### config.mk
export PLATFORM = asap7
export DESIGN_NAME = rule_sweep_ctrl
export DESIGN_NICKNAME = d
export VERILOG_FILES = /design/src/rtl/rule_sweep_ctrl.sv
export SDC_FILE = /design/constraint.sdc
export NUM_CORES = 1
export LEC_CHECK = 0
export BUFFER_PORTS_ARGS = -buffer_cell BUFx2_ASAP7_75t_R
export CAP_MARGIN = 20
export CORE_MARGIN = 1.5
export CORE_UTILIZATION = 57
export CORNER = TC
export CTS_CLUSTER_DIAMETER = 25
export DETAILED_ROUTE_END_ITERATION = 10
export PLACE_DENSITY = 0.9
export SLEW_MARGIN = 20
export SYNTH_ARGS = -nofsm -noshare
export SYNTH_HDL_FRONTEND = slang
export SYNTH_SLANG_ARGS = --single-unit
### constraint.sdc
# times in ps, capacitances in fF
create_clock -name clk -period 770 [get_ports clk]
set_input_delay 38.5 -clock clk [delete_from_list [all_inputs] [get_ports clk]]
set_output_delay 38.5 -clock clk [all_outputs]
set_load 5 [all_outputs]
### src/rtl/rule_sweep_ctrl.sv
// Sweeps a 3-input logic block through input vectors 0..7, holding each for
// SETTLE_CYCLES cycles, and assembles the sampled outputs into an 8-bit rule code.
module rule_sweep_ctrl #(
  parameter int unsigned SETTLE_CYCLES = 4
) (
  input  logic       clk,
  input  logic       reset,
  input  logic       start,
  input  logic       abort,
  input  logic [7:0] expected,
  input  logic       dut_out,
  output logic       in1,
  output logic       in2,
  output logic       in3,
  output logic       busy,
  output logic       done,
  output logic       match,
  output logic [7:0] code
);

  localparam logic [7:0] RELOAD = 8'(SETTLE_CYCLES - 1);

  typedef enum logic [1:0] {IDLE, SWEEP, DONE} state_t;

  state_t     state_reg, state_next;
  logic [2:0] idx_reg, idx_next;
  logic [7:0] cnt_reg, cnt_next;
  logic [7:0] code_reg, code_next;
  logic [7:0] exp_reg, exp_next;
  logic       busy_reg, busy_next;
  logic       done_reg, done_next;
  logic       match_reg, match_next;

  always_ff @(posedge clk or posedge reset) begin
    if (reset) begin
      state_reg <= IDLE;
      idx_reg   <= 3'd0;
      cnt_reg   <= 8'd0;
      code_reg  <= 8'h00;
      exp_reg   <= 8'h00;
      busy_reg  <= 1'b0;
      done_reg  <= 1'b0;
      match_reg <= 1'b0;
    end else begin
      state_reg <= state_next;
      idx_reg   <= idx_next;
      cnt_reg   <= cnt_next;
      code_reg  <= code_next;
      exp_reg   <= exp_next;
      busy_reg  <= busy_next;
      done_reg  <= done_next;
      match_reg <= match_next;
    end
  end

  always_comb begin
    state_next = state_reg;
    idx_next   = idx_reg;
    cnt_next   = cnt_reg;
    code_next  = code_reg;
    exp_next   = exp_reg;
    busy_next  = busy_reg;
    done_next  = done_reg;
    match_next = match_reg;

    unique case (state_reg)
      IDLE, DONE: begin
        // abort has priority over a simultaneous start
        if (abort) begin
          state_next = IDLE;
          done_next  = 1'b0;
          match_next = 1'b0;
          busy_next  = 1'b0;
          idx_next   = 3'd0;
        end else if (start) begin
          state_next = SWEEP;
          idx_next   = 3'd0;
          cnt_next   = RELOAD;
          code_next  = 8'h00;
          exp_next   = expected;
          busy_next  = 1'b1;
          done_next  = 1'b0;
          match_next = 1'b0;
        end
      end

      SWEEP: begin
        if (abort) begin
          state_next = IDLE;
          idx_next   = 3'd0;
          busy_next  = 1'b0;
          done_next  = 1'b0;
          match_next = 1'b0;
        end else if (cnt_reg != 8'd0) begin
          cnt_next = cnt_reg - 8'd1;
        end else begin
          // last cycle of the settle window: capture the block's response
          code_next[idx_reg] = dut_out;
          if (idx_reg != 3'd7) begin
            idx_next = idx_reg + 3'd1;
            cnt_next = RELOAD;
          end else begin
            state_next = DONE;
            idx_next   = 3'd0;
            busy_next  = 1'b0;
            done_next  = 1'b1;
            match_next = (code_next == exp_reg);
          end
        end
      end

      default: begin
        state_next = IDLE;
        idx_next   = 3'd0;
        busy_next  = 1'b0;
        done_next  = 1'b0;
        match_next = 1'b0;
      end
    endcase
  end

  // idx is forced to 0 whenever the sweep is not running, so it drives the block directly
  assign in1   = idx_reg[2];
  assign in2   = idx_reg[1];
  assign in3   = idx_reg[0];
  assign busy  = busy_reg;
  assign done  = done_reg;
  assign match = match_reg;
  assign code  = code_reg;

endmodule

==> results.toml, run 1 <==
[logic_synthesis]
ys_ff_latch = 30
synthFlopType = "DFFASRHQNx1"
seq_area_frac_synth_pct = 39.4
synth_top_area_share_pct = 39.4
synth_cell_types = 35
syn_avg_cell_area_um2 = 0.137
yosysTopAreaCell = "DFFASRHQNx1"
yosys_warnings = 1
syn_area_um2 = 28.9
async_flop_share_pct = 100
synthTopCellsByCount = "DFFASRHQNx1 (30), INVx1 (30), OA21x2 (24), NAND2x1 (17), AO21x1 (14)"
yosys-top-cells-area = "DFFASRHQNx1 (39%), OA21x2 (8.5%), NAND2x1 (5.2%)"
synth_cells = 211

[die]
dieHeight_um = 10.1
dieArea_um2 = 102
start_util_pct = 60.5
rows = 25
io_pins = 27
die_w_um = 10.1
core_um2 = 47.7

[drt]
top_layer = "M5"
wl_um = 550
wire_per_inst_um = 1.74
first_iter_violations = 67
avgViaCountPerCell = 6.87
route.m4.wl_um = 56
num_vias = 2178
wl_m3_um = 284
drt-pass1-iter-count = 3
drc = 0
wl_m2_um = 191
ant_nets = 0

[clock_tree]
cts-root-buf = "BUFx2"
cts.clk_slew.worst_paths_ps = 27
clkLatencyLatePin_ps = 50
tritoncts = "built"
cts.sinks = 30
ctsHtreeMaxLevel = 2
cts_buffer_depth = 2
cts_setup_buffers = 0
cts_buffers = 5

[power_and_ir_drop]
powerDensity_nw_per_um2 = 2930
ir_drop_mv = 0.663
p_leak_nw = 23.9

[sta]
period_needed_ps = 325
period_share_pct = 42.2
max_freq_ghz = 3.08
worst_pin_slew_ps = 160
fin_hold_ws_ps = 7.20
layout_setup_ws_ps = 445
final-setup-viol-count = 0
skew_ps = 4.45
slew_violations = 0
rsz0062_at_grt = "false"
slew-limit-headroom_pct = 50.0
tns_ps = 0
hold_viol = 0

[worst_setup_path]
cp-end-kind = "flop"
start_kind = "flop"
crit_type = "flop to flop"
worstPathRequired_ps = 803
worstPathArrival_ps = 358
cp_max_fo = 15

[grt]
grt_pass1_vias = 1932
grt_pass1_wl_um = 917
grt_max_degree = 31
grt_usage_pct = 6.97
grt_overflow = 0

[layout]
fin_nets = 281
fin_area_um2 = 33.8
fill_cells = 259
n_antenna_cell = 0
multi_input_comb_area_um2 = 15.3
area.growth.synth_to_final_pct = 17.1
regArea_um2 = 11.4
drive_above_1_share_pct = 32.6

[placed_design]
place_ws_ps = 454
dp_hpwl_um = 439
place.gp.congestion = 0.536
portBuffers = 26
post_dp_cell_area_um2 = 32.9

[job]
cap_viol_max_count = 0

[status]
run_status = "complete, no violations"

[min_path]
worstHoldPathType = "input pin to flop"
metrics by stage:
stage	power, mW	cells	utilization [%]
floorplan	0.0693	240	-
global placement	0.0738	308	68.9
detailed placement	0.0741	308	68.9
CTS	0.0985	314	70.0
global route	0.102	317	70.8
finish	0.0991	317	70.8
layout make-up:
cell class	instances	area share (%)
well taps	50	4.31
inverters	34	4.70
repair buffers	29	6.69
multi-input cells	138	45.2
tie cells	30	3.88
flip-flops and latches	30	33.6
clock buffers	6	1.60
final timing paths:
kind	from	end	slack, ps	depth (start not counted)
setup / recovery	idx_reg[1]	cnt_reg[1]	445	6
hold / removal	expected[6]	exp_reg[6]	7	2
setup reg to reg	idx_reg[1]	cnt_reg[1]	445	6
hold reg to reg	code[1]	code[1]	58	1
max in group asynchronous	reset	cnt_reg[6]	698	4
min in group asynchronous	reset	exp_reg[2]	12	3
placed cells by master, fill, tap and decap left out, types with 2 or more instances in the layout:
master and n:
OA21x2 24, OR3x1 11, INVx1 30, AND2x2 7, OAI22x1 2, TIEHIx1 30, AND5x2 2, AND5x1 3
AO221x2 2, OR2x2 3, NOR3x1 2, NOR2x1 3, AO21x1 14, AOI21x1 3, OR5x1 3, BUFx6f 2
DFFASRHQNx1 30, NAND2x1 17, BUFx2 32, AND4x1 3, OR4x1 6, AOI211x1 4, AO32x1 5, NAND3x1 3
OAI21x1 2, AO31x2 2, XOR2x2 4, INVx2 3, AND3x1 8
worst max-delay path, cell delays in order (launching register included):
cell and delay (ps):
DFFASRHQNx1 114, NOR3x1 54, AND5x2 48, AO21x2 35, INVx5 13, OA21x2 22
OA21x2 20
logic make-up (layout without fill, tap and decap cells):
kind of cell	after synthesis	in the layout	synth area share (%)
AO/OA/AOI/OAI	61	61	24.6
XOR/XNOR	4	4	2.22
buffers and inverters	42	69	7.58
flip-flops	30	30	39.4
other	1	30	0.152
AND/OR/NAND/NOR	73	73	26.1
report_power, final:
part	internal, mW	switching [mW]
sequential	0.0381	0.00647
combinational	0.0144	0.0146
clock	0.0109	0.0145
total	0.0635	0.0356
what timing repair did:
item	in CTS	in global routing
endpoints found under the hold margin	0	5
gates resized for setup	0	0
endpoints found under the setup margin	0	0
hold buffers	0	1
routing by layer:
metal	global-route usage (%)	up-vias
M2	15.1	1175
M7	0	-
M6	0	0
M1	-	824
M4	2.26	23
M5	2.00	0
M3	14.4	156
Note: power is estimated with default switching activity, not from simulation.
==> inputs of run 2 (changes only) <==
Clock period 770 ps to 310 ps, I/O delays scaled along.
==> run 2 against run 1 <==
  * Combinational power grew to 2.7 times the previous value
  * Hold slack worse by 3.2 ps
  * Critical path depth stayed put
  * Cell count is 7.9% higher
  * Flip-flop and latch count stayed put
  * First-iteration DRC count is 34% lower
  * Count of clock-buffer cells in the layout is 2 higher
  * Power grew to 2.7 times the previous value
  * Critical path type unchanged
==> results.toml, run 2 (synthesis results as in run 1) <==
[sta]
tns_ps = 0
rsz0062_at_grt = "false"
skew_ps = 5.17
hold_viol = 0
layout_setup_ws_ps = 21.7
final-setup-viol-count = 0
worst_pin_slew_ps = 122
fin_hold_ws_ps = 3.97
slew-limit-headroom_pct = 61.9
period_needed_ps = 288
period_share_pct = 93.0
slew_violations = 0
max_freq_ghz = 3.47

[drt]
drt-pass1-iter-count = 4
first_iter_violations = 44
wire_per_inst_um = 1.75
drc = 0
wl_m2_um = 197
wl_um = 600
avgViaCountPerCell = 6.73
num_vias = 2302
ant_nets = 0
route.m4.wl_um = 65
wl_m3_um = 321

[job]
cap_viol_max_count = 0

[clock_tree]
cts_buffers = 5
clkLatencyLatePin_ps = 51
cts_buffer_depth = 2
cts_setup_buffers = 0
cts-root-buf = "BUFx2"
cts.clk_slew.worst_paths_ps = 30
tritoncts = "built"
cts-resized-gates = 0
cts.sinks = 30
ctsHtreeMaxLevel = 2

[die]
dieArea_um2 = 102
core_um2 = 47.7
start_util_pct = 60.5
dieHeight_um = 10.1
rows = 25
die_w_um = 10.1
io_pins = 27

[grt]
grt_overflow = 0
grt_max_degree = 21
grt_pass1_wl_um = 967
grt_pass1_vias = 2077
grt_usage_pct = 7.36

[layout]
mostFrequentLayoutCells = "BUFx2 (49), INVx1 (30), DFFASRHQNx1 (30), TIEHIx1 (30), OA21x2 (24)"
fin_nets = 304
final_core_util_pct = 75.1
multi_input_comb_area_um2 = 15.3
drive_above_1_share_pct = 38.4
fin_area_um2 = 35.9
regArea_um2 = 11.4
instances_no_fill = 342
n_antenna_cell = 0
fill_cells = 214
area.growth.synth_to_final_pct = 24.2
final_common_cell = "BUFx2"

[power_and_ir_drop]
total_power_uw = 271
ir_drop_mv = 1.58
p_leak_nw = 27.1
powerDensity_nw_per_um2 = 7570

[placed_design]
portBuffers = 26
place_inst = 317
post_dp_cell_area_um2 = 33.8
place_ws_ps = 31.1
dp_hpwl_um = 462
place.gp.congestion = 0.556

[worst_setup_path]
crit_type = "flop to flop"
crit_path_cell_trace = "AND5x2 > AND5x2 > AO21x2 > INVx5 > AOI21x1 > AO21x1"
startpoint = "cnt_reg[0]"
worstPathArrival_ps = 321
cp-end-kind = "flop"
cp_top_family = "simple AND/OR/NAND/NOR gates"
critPathSlowestCell = "DFFASRHQNx1"
crit_top_cell = "AND5x2"
cp_max_fo = 6
critical_path_buf_inv_count = 1
start_kind = "flop"
crit-reg2reg-launch = "cnt_reg[0]"
slowest_delay_ps = 83
worstPathRequired_ps = 343

[status]
run_status = "complete, no violations"

[min_path]
worstHoldPathType = "input pin to async pin"
## run 2: changes by cell type in the layout (fill, tap and decap cells not counted), sizes merged
cell and change:
BUF +25
## run 2: cell type report
class / instances / area share [%]
multi-input cells: 138 / 42.6
flip-flops and latches: 30 / 31.7
repair buffers: 52 / 11.3
inverters: 34 / 4.43
well taps: 50 / 4.07
tie cells: 30 / 3.66
clock buffers: 8 / 2.28
## run 2: timing repair
action / 4_1_cts / 5_1_grt
hold endpoints to repair: 22 / 3
hold buffers: 14 / 3
endpoints found under the setup margin: 0 / 0
## run 2: final timing paths
kind	cells past startpoint	to	slack, ps
worst max-delay path	6	cnt_reg[4]	22
worst min-delay path	3	exp_reg[2]	4
worst max register to register	6	cnt_reg[4]	22
worst min register to register	1	code[1]	58
max in group asynchronous	4	code[1]	218
min in group clk	3	idx_reg[2]	6
## run 2: per-layer routing
layer / track usage (%) / share of wire [%] / vias to the layer above
M1: - / - / 872
M2: 14.9 / 33 / 1253
M3: 15.8 / 54 / 152
M4: 2.62 / 11 / 25
M5: 2.21 / 2.5 / 0
M6: 0 / 0 / 0
M7: 0 / 0 / -
## run 2: power by group
group / leakage (nW) / internal (mW) / switching, mW / total, mW
sequential: 4.80 / 0.0947 / 0.0142 / 0.109
combinational: 21.3 / 0.0396 / 0.0400 / 0.0797
clock: 0.955 / 0.0436 / 0.0392 / 0.0829
total: 27.1 / 0.178 / 0.0935 / 0.271
## run 2: tightest hold or removal path, delay by kind of cell
kind / cells / cell delay, ps
buffers and inverters: 3 / 80
==> inputs of run 3 (changes only) <==
Settings changed: MAX_ROUTING_LAYER set to M5.
==> run 3 against run 2 <==
  * Critical path depth did not move
  * Combinational power rose by 2%
  * Sequential power barely moved
  * Flip-flop and latch count did not move
  * Hold slack improved by 0.28 ps
==> results.toml, run 3 (synthesis results as in run 1) <==
[status]
run_status = "complete, no violations"

[power_and_ir_drop]
p_sw_uw = 94.2
combPwrFrac_pct = 29.8
powerDensity_nw_per_um2 = 7600
swShare_pct = 34.5
p_seq_share_pct = 39.9
p_leak_nw = 26.9
ir_drop_mv = 1.62
internal_power_uw = 179
pwr-share-clk_pct = 30.2

[drt]
drc = 0
wl_um = 649
num_vias = 2378
avgViaCountPerCell = 6.93
drt-pass1-iter-count = 2
ant_nets = 0
first_iter_violations = 46
wire_per_inst_um = 1.89

[placed_design]
portBuffers = 26
place.gp.congestion = 0.564
dp_hpwl_um = 454
place_inst = 315

[die]
start_util_pct = 60.5
die_w_um = 10.1
dieHeight_um = 10.1
io_pins = 27
core_um2 = 47.7
rows = 25
dieArea_um2 = 102

[sta]
skew_ps = 4.41
slew-limit-headroom_pct = 78.2
fin_hold_ws_ps = 4.24
max_freq_ghz = 3.45
tns_ps = 0
rsz0062_at_grt = "false"
final-setup-viol-count = 0
hold_viol = 0
slew_violations = 0
worst_pin_slew_ps = 69.6
period_needed_ps = 290
period_share_pct = 93.5

[grt]
grt_overflow = 0
grt_pass1_wl_mm = 1.01
grt_usage_pct = 10.2
grt_max_degree = 31
grt_pass1_vias = 2115

[layout]
drive_above_1_share_pct = 38.6
area.growth.synth_to_final_pct = 24.4
fin_nets = 305
final_common_cell = "BUFx2"
n_antenna_cell = 0
fill_cells = 199
mostFrequentLayoutCells = "BUFx2 (50), INVx1 (30), DFFASRHQNx1 (30), TIEHIx1 (30), OA21x2 (24)"
instances_no_fill = 343

[clock_tree]
cts.clk_slew.worst_paths_ps = 29
cts_buffers = 5
clkLatencyLatePin_ps = 51
tritoncts = "built"
cts_buffer_depth = 2
cts-resized-gates = 0
cts-root-buf = "BUFx2"
ctsHtreeMaxLevel = 2
cts.sinks = 30

[min_path]
worstHoldPathType = "input pin to async pin"

[worst_setup_path]
crit_type = "flop to flop"
cp_max_fo = 7
start_kind = "flop"
worstPathRequired_ps = 345
worstPathArrival_ps = 325
cp-end-kind = "flop"

[job]
cap_viol_max_count = 0
run 3: cell count changes in the layout (fill, tap and decap cells not counted), sizes merged:
cell and delta:
BUF +1
run 3: layout make-up:
class / count / area, um^2 / share of cell area (%)
clock buffers: 8 / 0.816 / 2.27
tie cells: 30 / 1.31 / 3.65
flip-flops and latches: 30 / 11.4 / 31.7
inverters: 34 / 1.59 / 4.42
well taps: 50 / 1.46 / 4.06
repair buffers: 53 / 4.11 / 11.4
multi-input cells: 138 / 15.3 / 42.5
run 3: through the flow:
step	utilization (%)	instance area (um^2)	power (mW)	setup WS (ps)
after detailed placement	70.2	33.5	0.186	33.2
after global placement	70.2	33.5	0.185	37.1
after global routing	75.2	35.9	0.281	17.1
final	75.2	35.9	0.273	20.1
after floorplan	-	30.1	0.172	31.4
after CTS	74.2	35.4	0.269	26.8
run 3: worst paths after layout:
check	startpoint	to	slack, ps	depth (start not counted)
worst max-delay path	idx_reg[1]	cnt_reg[1]	20	6
worst min-delay path	reset	cnt_reg[1]	4	4
worst max register to register	idx_reg[1]	cnt_reg[1]	20	6
worst min register to register	code[1]	code[1]	59	1
max in group asynchronous	reset	busy	217	6
min in group clk	start	idx_reg[2]	8	3
run 3: repair_timing:
action	4_1_cts	5_1_grt
hold buffers	15	3
endpoints found under the hold margin	8	7
setup buffers	0	0
run 3: metal layers:
layer | track usage [%] | wire length (um) | vias up | share of wire, %
M3 | 15.3 | 324 | 211 | 50
M4 | 2.34 | 74 | 21 | 11
M2 | 17.6 | 223 | 1272 | 34
M5 | 2.75 | 26 | 0 | 4.0
M6 | - | 0 | 0 | 0
M1 | - | - | 874 | -
M7 | - | 0 | - | 0
run 3: worst max-delay path: stages, from the launching register on:
cell         delay [ps]
DFFASRHQNx1          88
NOR3x1               44
AND5x2               47
AO21x2               36
INVx5                14
OA21x2               22
OA21x2               21
run 3: power groups by stage:
stage / combinational (mW) / clock [mW] / sequential (mW)
6_report: 0.0814 / 0.0825 / 0.109
5_1_grt: 0.0845 / 0.0866 / 0.110
4_1_cts: 0.0782 / 0.0826 / 0.109
3_5_place_dp: 0.0749 / 0 / 0.111
3_3_place_gp: 0.0738 / 0 / 0.111
2_1_floorplan: 0.0617 / 0 / 0.110
